$ cat src/rtl/fibo_pkg.sv
// Shared types and seed constants for the Fibonacci/Lucas term engine.
package fibo_pkg;

    typedef enum logic [1:0] {
        IDLE = 2'd0,
        CALC = 2'd1,
        DONE = 2'd2
    } state_t;

    localparam int unsigned FIB_SEED0 = 0;
    localparam int unsigned FIB_SEED1 = 1;
    localparam int unsigned LUC_SEED0 = 2;
    localparam int unsigned LUC_SEED1 = 1;

endpackage

$ cat src/rtl/fibo_step.sv
// One recurrence step: next term = a + b, with a sticky overflow flag that
// also inherits any overflow already carried by either operand.
module fibo_step #(
    parameter int DATA_W = 16
) (
    input  logic [DATA_W-1:0] a,
    input  logic [DATA_W-1:0] b,
    input  logic              a_ovf,
    input  logic              b_ovf,
    output logic [DATA_W-1:0] sum,
    output logic              sum_ovf
);

    logic carry;

    assign {carry, sum} = {1'b0, a} + {1'b0, b};
    assign sum_ovf      = carry | a_ovf | b_ovf;

endmodule

$ cat src/rtl/fibonacci_engine.sv
// Iterative Fibonacci/Lucas term generator: IDLE -> CALC (n steps) -> DONE,
// with saturation to all-ones when the returned term no longer fits DATA_W.
module fibonacci_engine
    import fibo_pkg::*;
#(
    parameter int DATA_W = 16,
    parameter int IDX_W  = 5
) (
    input  logic              clk,
    input  logic              reset,
    input  logic              start,
    input  logic              mode,
    input  logic [IDX_W-1:0]  index,
    output logic              busy,
    output logic              done,
    output logic [DATA_W-1:0] result,
    output logic              overflow
);

    state_t            state;
    state_t            state_next;
    logic [IDX_W-1:0]  count;
    logic [DATA_W-1:0] a;
    logic [DATA_W-1:0] b;
    logic              a_ovf;
    logic              b_ovf;
    logic [DATA_W-1:0] sum;
    logic              sum_ovf;

    fibo_step #(.DATA_W(DATA_W)) u_step (
        .a       (a),
        .b       (b),
        .a_ovf   (a_ovf),
        .b_ovf   (b_ovf),
        .sum     (sum),
        .sum_ovf (sum_ovf)
    );

    always_ff @(posedge clk) begin
        if (reset) state <= IDLE;
        else       state <= state_next;
    end

    always_comb begin
        // NOTE: default first so every path assigns state_next and no latch is inferred.
        state_next = state;
        case (state)
            IDLE:    if (start) state_next = CALC;
            CALC:    if (count == '0) state_next = DONE;
            DONE:    state_next = IDLE;
            default: state_next = IDLE;
        endcase
    end

    assign busy = (state != IDLE);
    assign done = (state == DONE);

    // The a term lags b by one step, so an overflow seen only in b is
    // reported solely if another step promotes it into a.
    always_ff @(posedge clk) begin
        if (reset) begin
            count    <= '0;
            a        <= '0;
            b        <= '0;
            a_ovf    <= 1'b0;
            b_ovf    <= 1'b0;
            result   <= '0;
            overflow <= 1'b0;
        end else begin
            // NOTE: non-blocking assignments so a<=b and b<=a+b both use pre-edge values.
            case (state)
                IDLE: begin
                    if (start) begin
                        count <= index;
                        a     <= mode ? DATA_W'(LUC_SEED0) : DATA_W'(FIB_SEED0);
                        b     <= mode ? DATA_W'(LUC_SEED1) : DATA_W'(FIB_SEED1);
                        a_ovf <= 1'b0;
                        b_ovf <= 1'b0;
                    end
                end
                CALC: begin
                    if (count != '0) begin
                        a     <= b;
                        b     <= sum;
                        a_ovf <= b_ovf;
                        b_ovf <= sum_ovf;
                        count <= count - 1'b1;
                    end else begin
                        result   <= a_ovf ? '1 : a;
                        overflow <= a_ovf;
                    end
                end
                default: ;
            endcase
        end
    end

endmodule
$ cat config.mk
export PLATFORM = asap7
export DESIGN_NAME = fibonacci_engine
export DESIGN_NICKNAME = d
export VERILOG_FILES = /design/src/rtl/fibo_pkg.sv /design/src/rtl/fibo_step.sv /design/src/rtl/fibonacci_engine.sv
export SDC_FILE = /design/constraint.sdc
export NUM_CORES = 1
export LEC_CHECK = 0
export ABC_AREA = 1
export BUFFER_PORTS_ARGS = -buffer_cell BUFx4_ASAP7_75t_R
export CELL_PAD_IN_SITES_DETAIL_PLACEMENT = 1
export CELL_PAD_IN_SITES_GLOBAL_PLACEMENT = 2
export CORE_MARGIN = 1.5
export CORE_UTILIZATION = 36
export CORNER = BC
export DETAILED_ROUTE_END_ITERATION = 10
export PLACE_DENSITY = 0.85
export SLEW_MARGIN = 20
export SYNTH_ARGS = -nofsm -noshare
export SYNTH_HDL_FRONTEND = slang
export SYNTH_SLANG_ARGS = --single-unit
export TNS_END_PERCENT = 20
$ cat constraint.sdc
# times in ps, capacitances in fF
create_clock -name clk -period 180 [get_ports clk]
set_input_delay 45 -clock clk [delete_from_list [all_inputs] [get_ports clk]]
set_output_delay 45 -clock clk [all_outputs]
set_load 0.5 [all_outputs]
==> impl_metrics.json, run 1 <==
{
  "die_x_um": 14.9,
  "fin_ws_ps": -9.77,
  "pwr-share-seq_pct": 42.0,
  "fmax_mhz": 5270,
  "ys_seq_area_share_pct": 33.0,
  "hold_violations": 0,
  "ant_nets": 0,
  "cts_tree": "done",
  "critical_path.max_stage_delay_ps": 45,
  "r2r_setup_slack_ps": -10,
  "synth-simple-area-share_pct": 21.0,
  "path_cells": "NAND2x2, NOR2x2, AND2x4, NAND2x2, AO21x2, BUFx6f, NAND2x2, BUFx3, OAI22x1",
  "cpMostUsedCell": "NAND2x2",
  "hold_buffers": 0,
  "first_iter_violations": 26,
  "clk_pin_slew_ps": 15,
  "endpoint_kind": "flop",
  "globalplace.congestion": 0.524,
  "worstHoldPathType": "in2reg",
  "worst_pin_slew_ps": 45.0,
  "drive_gt1_share_pct": 39.2,
  "syn_avg_cell_area_um2": 0.126,
  "outcome": "finished with violations",
  "placed_cells": 573,
  "synthAdderAreaFrac_pct": 0.911,
  "yosysWarningCount": 1,
  "synthCells": 407,
  "period_share_pct": 105,
  "grt_first_pass_wirelength_um": 1790,
  "hold_path.startpoint": "index[4]",
  "dieArea_um2": 223,
  "syn_area_um2": 51.2,
  "vias_per_cell": 6.19,
  "hold_depth": 3,
  "drcViolationCount": 0,
  "p_comb_share_pct": 27.1,
  "internal-power_w": 0.000973,
  "setup_tns_ps": -153,
  "required_ps": 217,
  "grt_overflow": 0,
  "vias": 3689,
  "worstSetupPathType": "reg2reg",
  "routed_wl_um": 1120,
  "die-height_um": 14.9,
  "yosys-top-cells-area": "DFFHQNx1 (33%), NAND2x1 (7.3%), INVx1 (6.7%)",
  "layout_common_cells": "INVx1 (75), BUFx3 (68), DFFHQNx1 (53)",
  "p_per_area_nw_per_um2": 21300,
  "final_nets": 515,
  "fin_cells": 596,
  "rsz0062_at_grt": "yes",
  "synth_top_area_share_pct": 33.0,
  "relSlewSlack_pct": 85.9,
  "synth_comb_area_leader": "compound AO/OA/AOI/OAI gates",
  "root_buffer": "BUFx4",
  "track_usage_pct": 6.30,
  "clock-sinks": 58,
  "cap_violations": 0,
  "worstPathArrival_ps": 226,
  "initial_core_util_pct": 37.1,
  "synth_seq_cells": 58,
  "finClkSkew_ps": 3.31,
  "htree_levels": 3,
  "first_pass_iters": 2,
  "final_common_cell": "INVx1",
  "switching_share_pct": 28.6,
  "slew_viol_final": 0,
  "yosysTopAreaCell": "DFFHQNx1",
  "timing.rr.start": "count[1]$_SDFFE_PP0P_",
  "grt_max_degree": 23,
  "first_global_vias": 3679,
  "syn_nets": 417,
  "wl_per_cell_um": 1.88,
  "placeableCoreArea_um2": 138,
  "slowest_stage": "DFFHQNx1",
  "post-route-min-period_ps": 190,
  "post-route-util_pct": 46.3,
  "start_kind": "flop",
  "rows": 43,
  "startpoint": "count[1]$_SDFFE_PP0P_",
  "io_pins": 28,
  "critPathMaxFanout": 4,
  "synth_compound_area_share_pct": 26.9,
  "io_buffers": 27,
  "p_sw_w": 0.000390,
  "r2r_cells": 9,
  "final_area_um2": 63.9,
  "placed_area_um2": 61.4,
  "cts_buffers": 9,
  "area_growth_pct": 24.8,
  "insertion_delay_ps": 47,
  "cellLeakagePower_nw": 43.6,
  "clk_path_buf_depth": 2,
  "dpl.hpwl_um": 887,
  "ir_drop_mv": 7.48,
  "setup_viol": 39,
  "power.share.clock_pct": 30.9,
  "synthXorXnorAreaFrac_pct": 8.14,
  "diodes": 0,
  "violations": "negative setup slack",
  "synth_cell_types": 34
}
-- power groups by stage --
stage | Clock [W] | Combinational (W) | Sequential [W]
CTS | 0.000426 | 0.000357 | 0.000573
finish | 0.000421 | 0.000369 | 0.000573
floorplan | 0 | 0.000216 | 0.000594
global placement | 0 | 0.000348 | 0.000589
detailed placement | 0 | 0.000351 | 0.000590
global route | 0.000444 | 0.000388 | 0.000575
-- Yosys cell counts, drive strengths merged --
library cell and count:
AND2 18, AND3 4, AO21 7, AO22 5
AO32 18, AOI21 22, AOI221 11, BUF 14
DFFHQN 58, FA 1, INV 83, MAJ 2
NAND2 47, NOR2 41, NOR3 3, OA21 6
OA211 2, OA22 5, OAI21 24, OAI22 8
OR3 1, OR4 1, XNOR2 12, XOR2 14
-- state kept, by name, summed over array words and instances, names as in the netlist --
| name | count |
|---|---|
| a_ovf | 1 |
| count | 5 |
| b | 16 |
| b_ovf | 1 |
| a | 16 |
| state | 2 |
| overflow | 1 |
| result | 16 |
-- critical path: cells and delay by family (launching register included) --
family / cells / cell delay [ps]
AND/OR/NAND/NOR: 5 / 61
flip-flops: 1 / 45
AO/OA/AOI/OAI: 2 / 38
buffers and inverters: 2 / 33
-- path summary, 6_finish.rpt --
path	end
max	count[4]$_SDFFE_PP0P_
min	count[4]$_SDFFE_PP0P_
max reg2reg	count[4]$_SDFFE_PP0P_
min reg2reg	result[4]$_SDFFE_PP0P_
-- repair_timing --
item | CTS | global route
hold endpoints to repair | 0 | 0
pin swaps | 20 | 11
cloned | 0 | 1
gates resized for setup | 5 | 2
setup endpoints to repair | 39 | 58
setup buffers | 2 | 4
-- layout make-up --
cell class                 instances  area [um2]
inverter                          83        3.82
timing repair buffer             100        9.45
fill                             948        74.0
clock buffer                      15        1.76
sequential                        58        17.0
multi-input combinational        253        29.3
tap                               86        2.51
clock inverter                     1      0.0729
-- through the flow --
step | total power, W | hold slack, ps | setup WS, ps
finish | 0.00136 | 19.2 | -9.77
global route | 0.00141 | 16.2 | -15.5
CTS | 0.00136 | 18.0 | -10.0
detailed placement | 0.000940 | 41.6 | -12.9
global placement | 0.000937 | 42.3 | -8.60
floorplan | 0.000810 | 33.3 | -18.9
-- metal layers --
layer / GRT usage [%] / up-vias / wire length (um)
M4: 2.55 / 23 / 71
M6: 0 / 0 / 0
M1: - / 1521 / -
M5: 1.43 / 0 / 18
M3: 12.9 / 112 / 562
M2: 13.7 / 2033 / 467
M7: 0 / - / 0
-- logic make-up after synthesis --
group,count (synthesis)
AND/OR/NAND/NOR,115
AO/OA/AOI/OAI,108
buffers and inverters,97
flip-flops,58
XOR/XNOR,26
adder cells (fa/ha/maj),3
(Power assumes the default switching activity.)
==> run 2, diff against run 1 <==
--- a/config.mk
+++ b/config.mk
@@ -5,12 +5,12 @@
 export SDC_FILE = /design/constraint.sdc
 export NUM_CORES = 1
 export LEC_CHECK = 0
-export ABC_AREA = 1
+export ABC_CLOCK_PERIOD_IN_PS = 180
 export BUFFER_PORTS_ARGS = -buffer_cell BUFx4_ASAP7_75t_R
 export CELL_PAD_IN_SITES_DETAIL_PLACEMENT = 1
 export CELL_PAD_IN_SITES_GLOBAL_PLACEMENT = 2
 export CORE_MARGIN = 1.5
-export CORE_UTILIZATION = 36
+export CORE_UTILIZATION = 37
 export CORNER = BC
 export DETAILED_ROUTE_END_ITERATION = 10
 export PLACE_DENSITY = 0.85
==> impl_metrics.json, run 2 <==
{
  "outcome": "finished with violations",
  "violations": "negative setup slack",
  "rows": 43,
  "first_iter_violations": 76,
  "hold_buffers": 0,
  "biggestRegsByFlops": "a x16, b x16, result x16",
  "start_kind": "flop",
  "grt_first_pass_wirelength_um": 1760,
  "insertion_delay_ps": 48,
  "diodes": 0,
  "slew_viol_final": 0,
  "final_common_cell": "BUFx3",
  "internal-power_w": 0.000985,
  "cellLeakagePower_nw": 47.0,
  "p_per_area_nw_per_um2": 22200,
  "hold_violations": 0,
  "dp_worst_setup_slack_ps": -62.0,
  "cts_tree": "done",
  "grt_util_m2_pct": 13.5,
  "ir_drop_mv": 7.62,
  "layout_common_cells": "BUFx3 (78), DFFHQNx1 (56), BUFx4 (35)",
  "rsz0062_at_grt": "yes",
  "synthCells": 382,
  "required_ps": 225,
  "grt_use_m4_pct": 1.76,
  "io_pins": 28,
  "clock-sinks": 58,
  "fillers": 883,
  "period_share_pct": 132,
  "routed_wl_um": 1080,
  "critical_path.max_stage_delay_ps": 41,
  "syn_avg_cell_area_um2": 0.135,
  "endpoint_kind": "flop",
  "path_buf_inv": 0,
  "cpMostUsedCell": "OA211x2",
  "synth_seq_cells": 58,
  "synth_most_common_cell": "DFFHQNx1",
  "dieArea_um2": 220,
  "worstSetupPathType": "reg2reg",
  "worstPathArrival_ps": 282,
  "finClkSkew_ps": 3.50,
  "final_nets": 480,
  "placeableCoreArea_um2": 137,
  "use_m3_pct": 12.7,
  "first_global_vias": 3640,
  "grt_max_degree": 14,
  "p_comb_share_pct": 30.9,
  "clk_path_buf_depth": 2,
  "initial_core_util_pct": 37.8,
  "fmax_mhz": 4210,
  "vias": 3688,
  "ant_nets": 0,
  "globalplace.congestion": 0.517,
  "cap_violations": 0,
  "yosys-top-cells-area": "DFFHQNx1 (33%), AOI211x1 (6.8%), OAI22x1 (5.4%)",
  "fin_ws_ps": -57.4,
  "power.share.clock_pct": 26.7,
  "io_buffers": 27,
  "critPathMaxFanout": 3,
  "ys.flop_type": "DFFHQNx1",
  "htree_levels": 3,
  "yosysWarningCount": 1,
  "switching_share_pct": 30.9,
  "first_pass_iters": 4,
  "area_growth_pct": 24.4,
  "die_x_um": 14.8,
  "dpl.hpwl_um": 834,
  "cts_buffers": 9,
  "placed_cells": 540,
  "grt_overflow": 0,
  "p_sw_w": 0.000440,
  "top_usage_layer": "M2",
  "synth_top_area_share_pct": 32.7,
  "synth_cell_types": 35,
  "syn_area_um2": 51.7,
  "slowest_stage": "DFFHQNx1",
  "path_cells": "NOR2x1, FAx1, MAJx2, OA211x2, OR4x1, AO21x2, AND3x1, OA211x2, AO221x1",
  "relSlewSlack_pct": 78.9,
  "root_buffer": "BUFx4",
  "vias_per_cell": 6.57,
  "yosysTopAreaCell": "DFFHQNx1",
  "drcViolationCount": 0,
  "clk_pin_slew_ps": 16,
  "syn_nets": 392,
  "track_usage_pct": 6.17,
  "cp_top_family": "compound AO/OA/AOI/OAI gates",
  "wl_per_cell_um": 1.92,
  "pwr-share-seq_pct": 42.4,
  "worstHoldPathType": "in2reg",
  "fin_cells": 561,
  "die-height_um": 14.8,
  "drive_gt1_share_pct": 48.6,
  "setup_viol": 34,
  "post-route-min-period_ps": 237,
  "worst_pin_slew_ps": 67.7,
  "ys_async_sr_fraction_pct": 0,
  "synth_common_cells": "DFFHQNx1 (58), INVx1 (32), BUFx2 (30)",
  "ys_seq_area_share_pct": 32.7
}
## run 2: changes by cell type after synthesis, moves of 18 or more
cell,delta
AND3x1,+24
AO21x1,+20
AO32x1,-18
AOI211x1,+20
BUFx2,+24
INVx1,-47
NAND2x1,-25
NOR2x1,-30
## run 2: power groups by stage
| stage | clock network [W] | registers (W) | logic (W) |
|---|---|---|---|
| final | 0.000380 | 0.000605 | 0.000441 |
| after global routing | 0.000403 | 0.000607 | 0.000460 |
| after CTS | 0.000387 | 0.000604 | 0.000441 |
| after detailed placement | 0 | 0.000621 | 0.000430 |
| after global placement | 0 | 0.000620 | 0.000426 |
| after floorplan | 0 | 0.000606 | 0.000316 |
## run 2: stage by stage
step / util, % / hold WS [ps] / setup TNS [ps] / instance area, um2 / total power, W
CTS: 46.9 / 23.6 / -614 / 64.1 / 0.00143
global placement: 45.2 / 38.8 / -774 / 61.8 / 0.00105
finish: 47.1 / 25.2 / -592 / 64.3 / 0.00143
global route: 47.1 / 23.3 / -750 / 64.3 / 0.00147
floorplan: - / 37.8 / -945 / 51.9 / 0.000921
detailed placement: 45.2 / 39.9 / -799 / 61.8 / 0.00105
## run 2: cells by family after synthesis
group,after synthesis,synth area share [%]
and+or+nand+nor,88,15.7
xor gates and xnor gates,27,8.46
buffers and inverters,73,9.25
adders and majority gates,12,3.19
DFF,58,32.7
AOI/OAI and AO/OA,124,30.7
## run 2: area by class of cell
class                           instances  area, um2  share of cell area (%)
Clock buffer                           13       1.39                    2.15
Clock inverter                          3      0.248                   0.385
Inverter                               32       1.40                    2.18
Multi-Input combinational cell        251       30.3                    47.2
Sequential cell                        58       16.9                    26.3
Tap cell                               86       2.51                    3.90
Timing Repair Buffer                  118       11.5                    17.9
## run 2: timing repair
item                                    CTS  global route
endpoints found under the setup margin   38            43
pin swaps                                20             9
setup buffers                             4             1
gates resized for setup                  13             5
## run 2: worst paths after layout
kind	startpoint	to	slack [ps]	cells after the start
hold reg to reg	b_ovf$_SDFFE_PP0P_	a_ovf$_SDFFE_PP0P_	39	1
setup reg to reg	b[0]$_SDFFE_PP0P_	b[12]$_SDFFE_PP0P_	-57	9
setup / recovery	b[0]$_SDFFE_PP0P_	b[12]$_SDFFE_PP0P_	-57	9
hold / removal	reset	count[2]$_SDFFE_PP0P_	25	3
## run 2: metal layers
| metal | wire length [um] | up-vias |
|---|---|---|
| M5 | 29 | 0 |
| M1 | - | 1499 |
| M2 | 440 | 2029 |
| M3 | 552 | 125 |
| M6 | 0 | 0 |
| M4 | 57 | 35 |
| M7 | 0 | - |
## run 2: worst min-delay path, stage by stage
cell     delay (ps)
BUFx4            17
BUFx3            16
AOI21x1           6
==> run 3, diff against run 2 <==
--- a/config.mk
+++ b/config.mk
@@ -5,15 +5,17 @@
 export SDC_FILE = /design/constraint.sdc
 export NUM_CORES = 1
 export LEC_CHECK = 0
+export ABC_AREA = 1
 export ABC_CLOCK_PERIOD_IN_PS = 180
 export BUFFER_PORTS_ARGS = -buffer_cell BUFx4_ASAP7_75t_R
+export CAP_MARGIN = 15
 export CELL_PAD_IN_SITES_DETAIL_PLACEMENT = 1
 export CELL_PAD_IN_SITES_GLOBAL_PLACEMENT = 2
 export CORE_MARGIN = 1.5
-export CORE_UTILIZATION = 37
+export CORE_UTILIZATION = 36
 export CORNER = BC
 export DETAILED_ROUTE_END_ITERATION = 10
-export PLACE_DENSITY = 0.85
+export PLACE_DENSITY_LB_ADDON = 0.3
 export SLEW_MARGIN = 20
 export SYNTH_ARGS = -nofsm -noshare
 export SYNTH_HDL_FRONTEND = slang
==> impl_metrics.json, run 3 (same netlist as run 1, synthesis figures left out) <==
{
  "cpMostUsedCell": "AOI21x1",
  "whs_endpoint": "count[0]$_SDFFE_PP0P_",
  "r2r_setup_slack_ps": -9,
  "wl_per_cell_um": 1.84,
  "die-height_um": 14.9,
  "clock-sinks": 58,
  "initial_core_util_pct": 37.1,
  "track_usage_pct": 6.22,
  "hold_buffers": 0,
  "routed_wl_um": 1100,
  "cts_buffers": 9,
  "path_cells": "NOR2x1, FAx1, INVx1, NAND2x1, AOI21x1, AOI21x1, XOR2x2, AO22x1",
  "root_buffer": "BUFx4",
  "slew_viol_final": 0,
  "outcome": "finished with violations",
  "cap_violations": 0,
  "io_buffers": 27,
  "endpoint_kind": "flop",
  "hold_violations": 0,
  "dieArea_um2": 223,
  "fmax_mhz": 5280,
  "worstReg2RegEnd": "b[6]$_SDFFE_PP0P_",
  "critPathMaxFanout": 3,
  "final_nets": 516,
  "finClkSkew_ps": 2.60,
  "placeableCoreArea_um2": 138,
  "wirelength_m2_um": 457,
  "area_growth_pct": 26.1,
  "cellLeakagePower_nw": 44.4,
  "globalplace.congestion": 0.532,
  "clk_pin_slew_ps": 16,
  "setup_viol": 39,
  "drive_gt1_share_pct": 39.7,
  "rows": 43,
  "htree_levels": 3,
  "path_buf_inv": 1,
  "vias_per_cell": 6.15,
  "dpl.hpwl_um": 870,
  "final_common_cell": "INVx1",
  "diodes": 0,
  "cts_tree": "done",
  "biggestRegsByFlops": "a x16, b x16, result x16",
  "rsz0062_at_grt": "yes",
  "hold_path.startpoint": "index[0]",
  "start_kind": "flop",
  "ir_drop_mv": 8.27,
  "slowest_stage": "DFFHQNx1",
  "required_ps": 220,
  "relSlewSlack_pct": 86.3,
  "violations": "negative setup slack",
  "worst_pin_slew_ps": 43.7,
  "hold_depth": 3,
  "fin_ws_ps": -9.28,
  "grt_overflow": 0,
  "critical_path.max_stage_delay_ps": 42,
  "io_pins": 28,
  "p_per_area_nw_per_um2": 22200,
  "timing.rr.start": "b[0]$_SDFFE_PP0P_",
  "m3_length_um": 559,
  "die_x_um": 14.9,
  "first_iter_violations": 44,
  "layout_common_cells": "INVx1 (75), BUFx3 (66), DFFHQNx1 (53)",
  "ant_nets": 0,
  "worstSetupPathType": "reg2reg",
  "insertion_delay_ps": 47,
  "clk_path_buf_depth": 2,
  "first_global_vias": 3677,
  "r2r_cells": 8,
  "first_pass_iters": 2,
  "worstPathArrival_ps": 229,
  "period_share_pct": 105,
  "post-route-min-period_ps": 189,
  "grt_first_pass_wirelength_um": 1760,
  "vias": 3670,
  "wl_m4_um": 65,
  "drcViolationCount": 0,
  "cp_top_family": "compound AO/OA/AOI/OAI gates",
  "worstHoldPathType": "in2reg",
  "dp_worst_setup_slack_ps": -11.8,
  "grt_max_degree": 23,
  "power_w": 0.00143
}
==> run 3: changes by cell type in the layout (fill, tap and decap cells not counted), moves of 11 or more <==
cell      delta
BUFx3       -12
AOI221x1    +11
AO21x1      -17
AND3x1      -24
AOI211x1    -20
INVx1       +43
OAI22x1     -11
AO32x1      +18
NOR2x1      +29
AOI21x1     +11
NAND2x1     +27
==> run 3: power by group <==
group / total, W / internal (W) / switching, W
clock: 0.000486 / 0.000293 / 0.000193
sequential: 0.000573 / 0.000548 / 0.0000247
combinational: 0.000371 / 0.000193 / 0.000179
==> run 3: worst min-delay path: cells and delay by family <==
kind	cells	cell delay [ps]
buf+inv	1	16
compound gates	2	15
==> run 3: layout make-up <==
cell class	instances	area, um2
clock buffer	14	2.01
clock inverter	2	0.146
fill	903	73.4
inverter	83	3.81
multi-input combinational	252	29.3
sequential	58	17.0
tap	86	2.51
timing repair buffer	102	9.81
==> run 3: timing repair <==
item                       in CTS  in global routing
setup endpoints to repair      50                 56
resized for setup               5                  5
hold endpoints to repair        0                  0
setup buffers                   1                  8
cloned                          0                  1
pin swaps                      14                 17
==> run 3: worst max-delay path by stage <==
| stage | start | end | slack, ps | cells after the start |
|---|---|---|---|---|
| global route | b[0]$_SDFFE_PP0P_ | b[10]$_SDFFE_PP0P_ | -18 | 9 |
| floorplan | a[0]$_SDFFE_PP0P_ | b[6]$_SDFFE_PP0P_ | -19 | 8 |
| CTS | count[1]$_SDFFE_PP0P_ | count[3]$_SDFFE_PP0P_ | -9 | 9 |
| global placement | count[0]$_SDFFE_PP0P_ | count[2]$_SDFFE_PP0P_ | -9 | 8 |
| detailed placement | a[0]$_SDFFE_PP0P_ | b[6]$_SDFFE_PP0P_ | -12 | 8 |
| finish | b[0]$_SDFFE_PP0P_ | b[6]$_SDFFE_PP0P_ | -9 | 8 |
==> run 3: layer usage <==
layer  track usage [%]  up-vias  share of wire (%)
M6                   0        0                  0
M5                1.43        0                1.6
M3                13.2       98                 51
M4                2.59       23                5.9
M7                   0        -                  0
M1                   -     1521                  -
M2                12.9     2028                 42
==> run 3: per-stage QoR <==
step	setup TNS (ps)	area, um2	hold WS [ps]	util [%]	cells
after floorplan	-364	51.3	33.3	-	407
after global placement	-206	61.2	34.3	44.3	572
after detailed placement	-287	61.2	34.9	44.3	572
after CTS	-148	63.5	16.3	46.1	589
after global routing	-520	64.6	15.7	46.8	597
final	-170	64.6	18.6	46.8	597
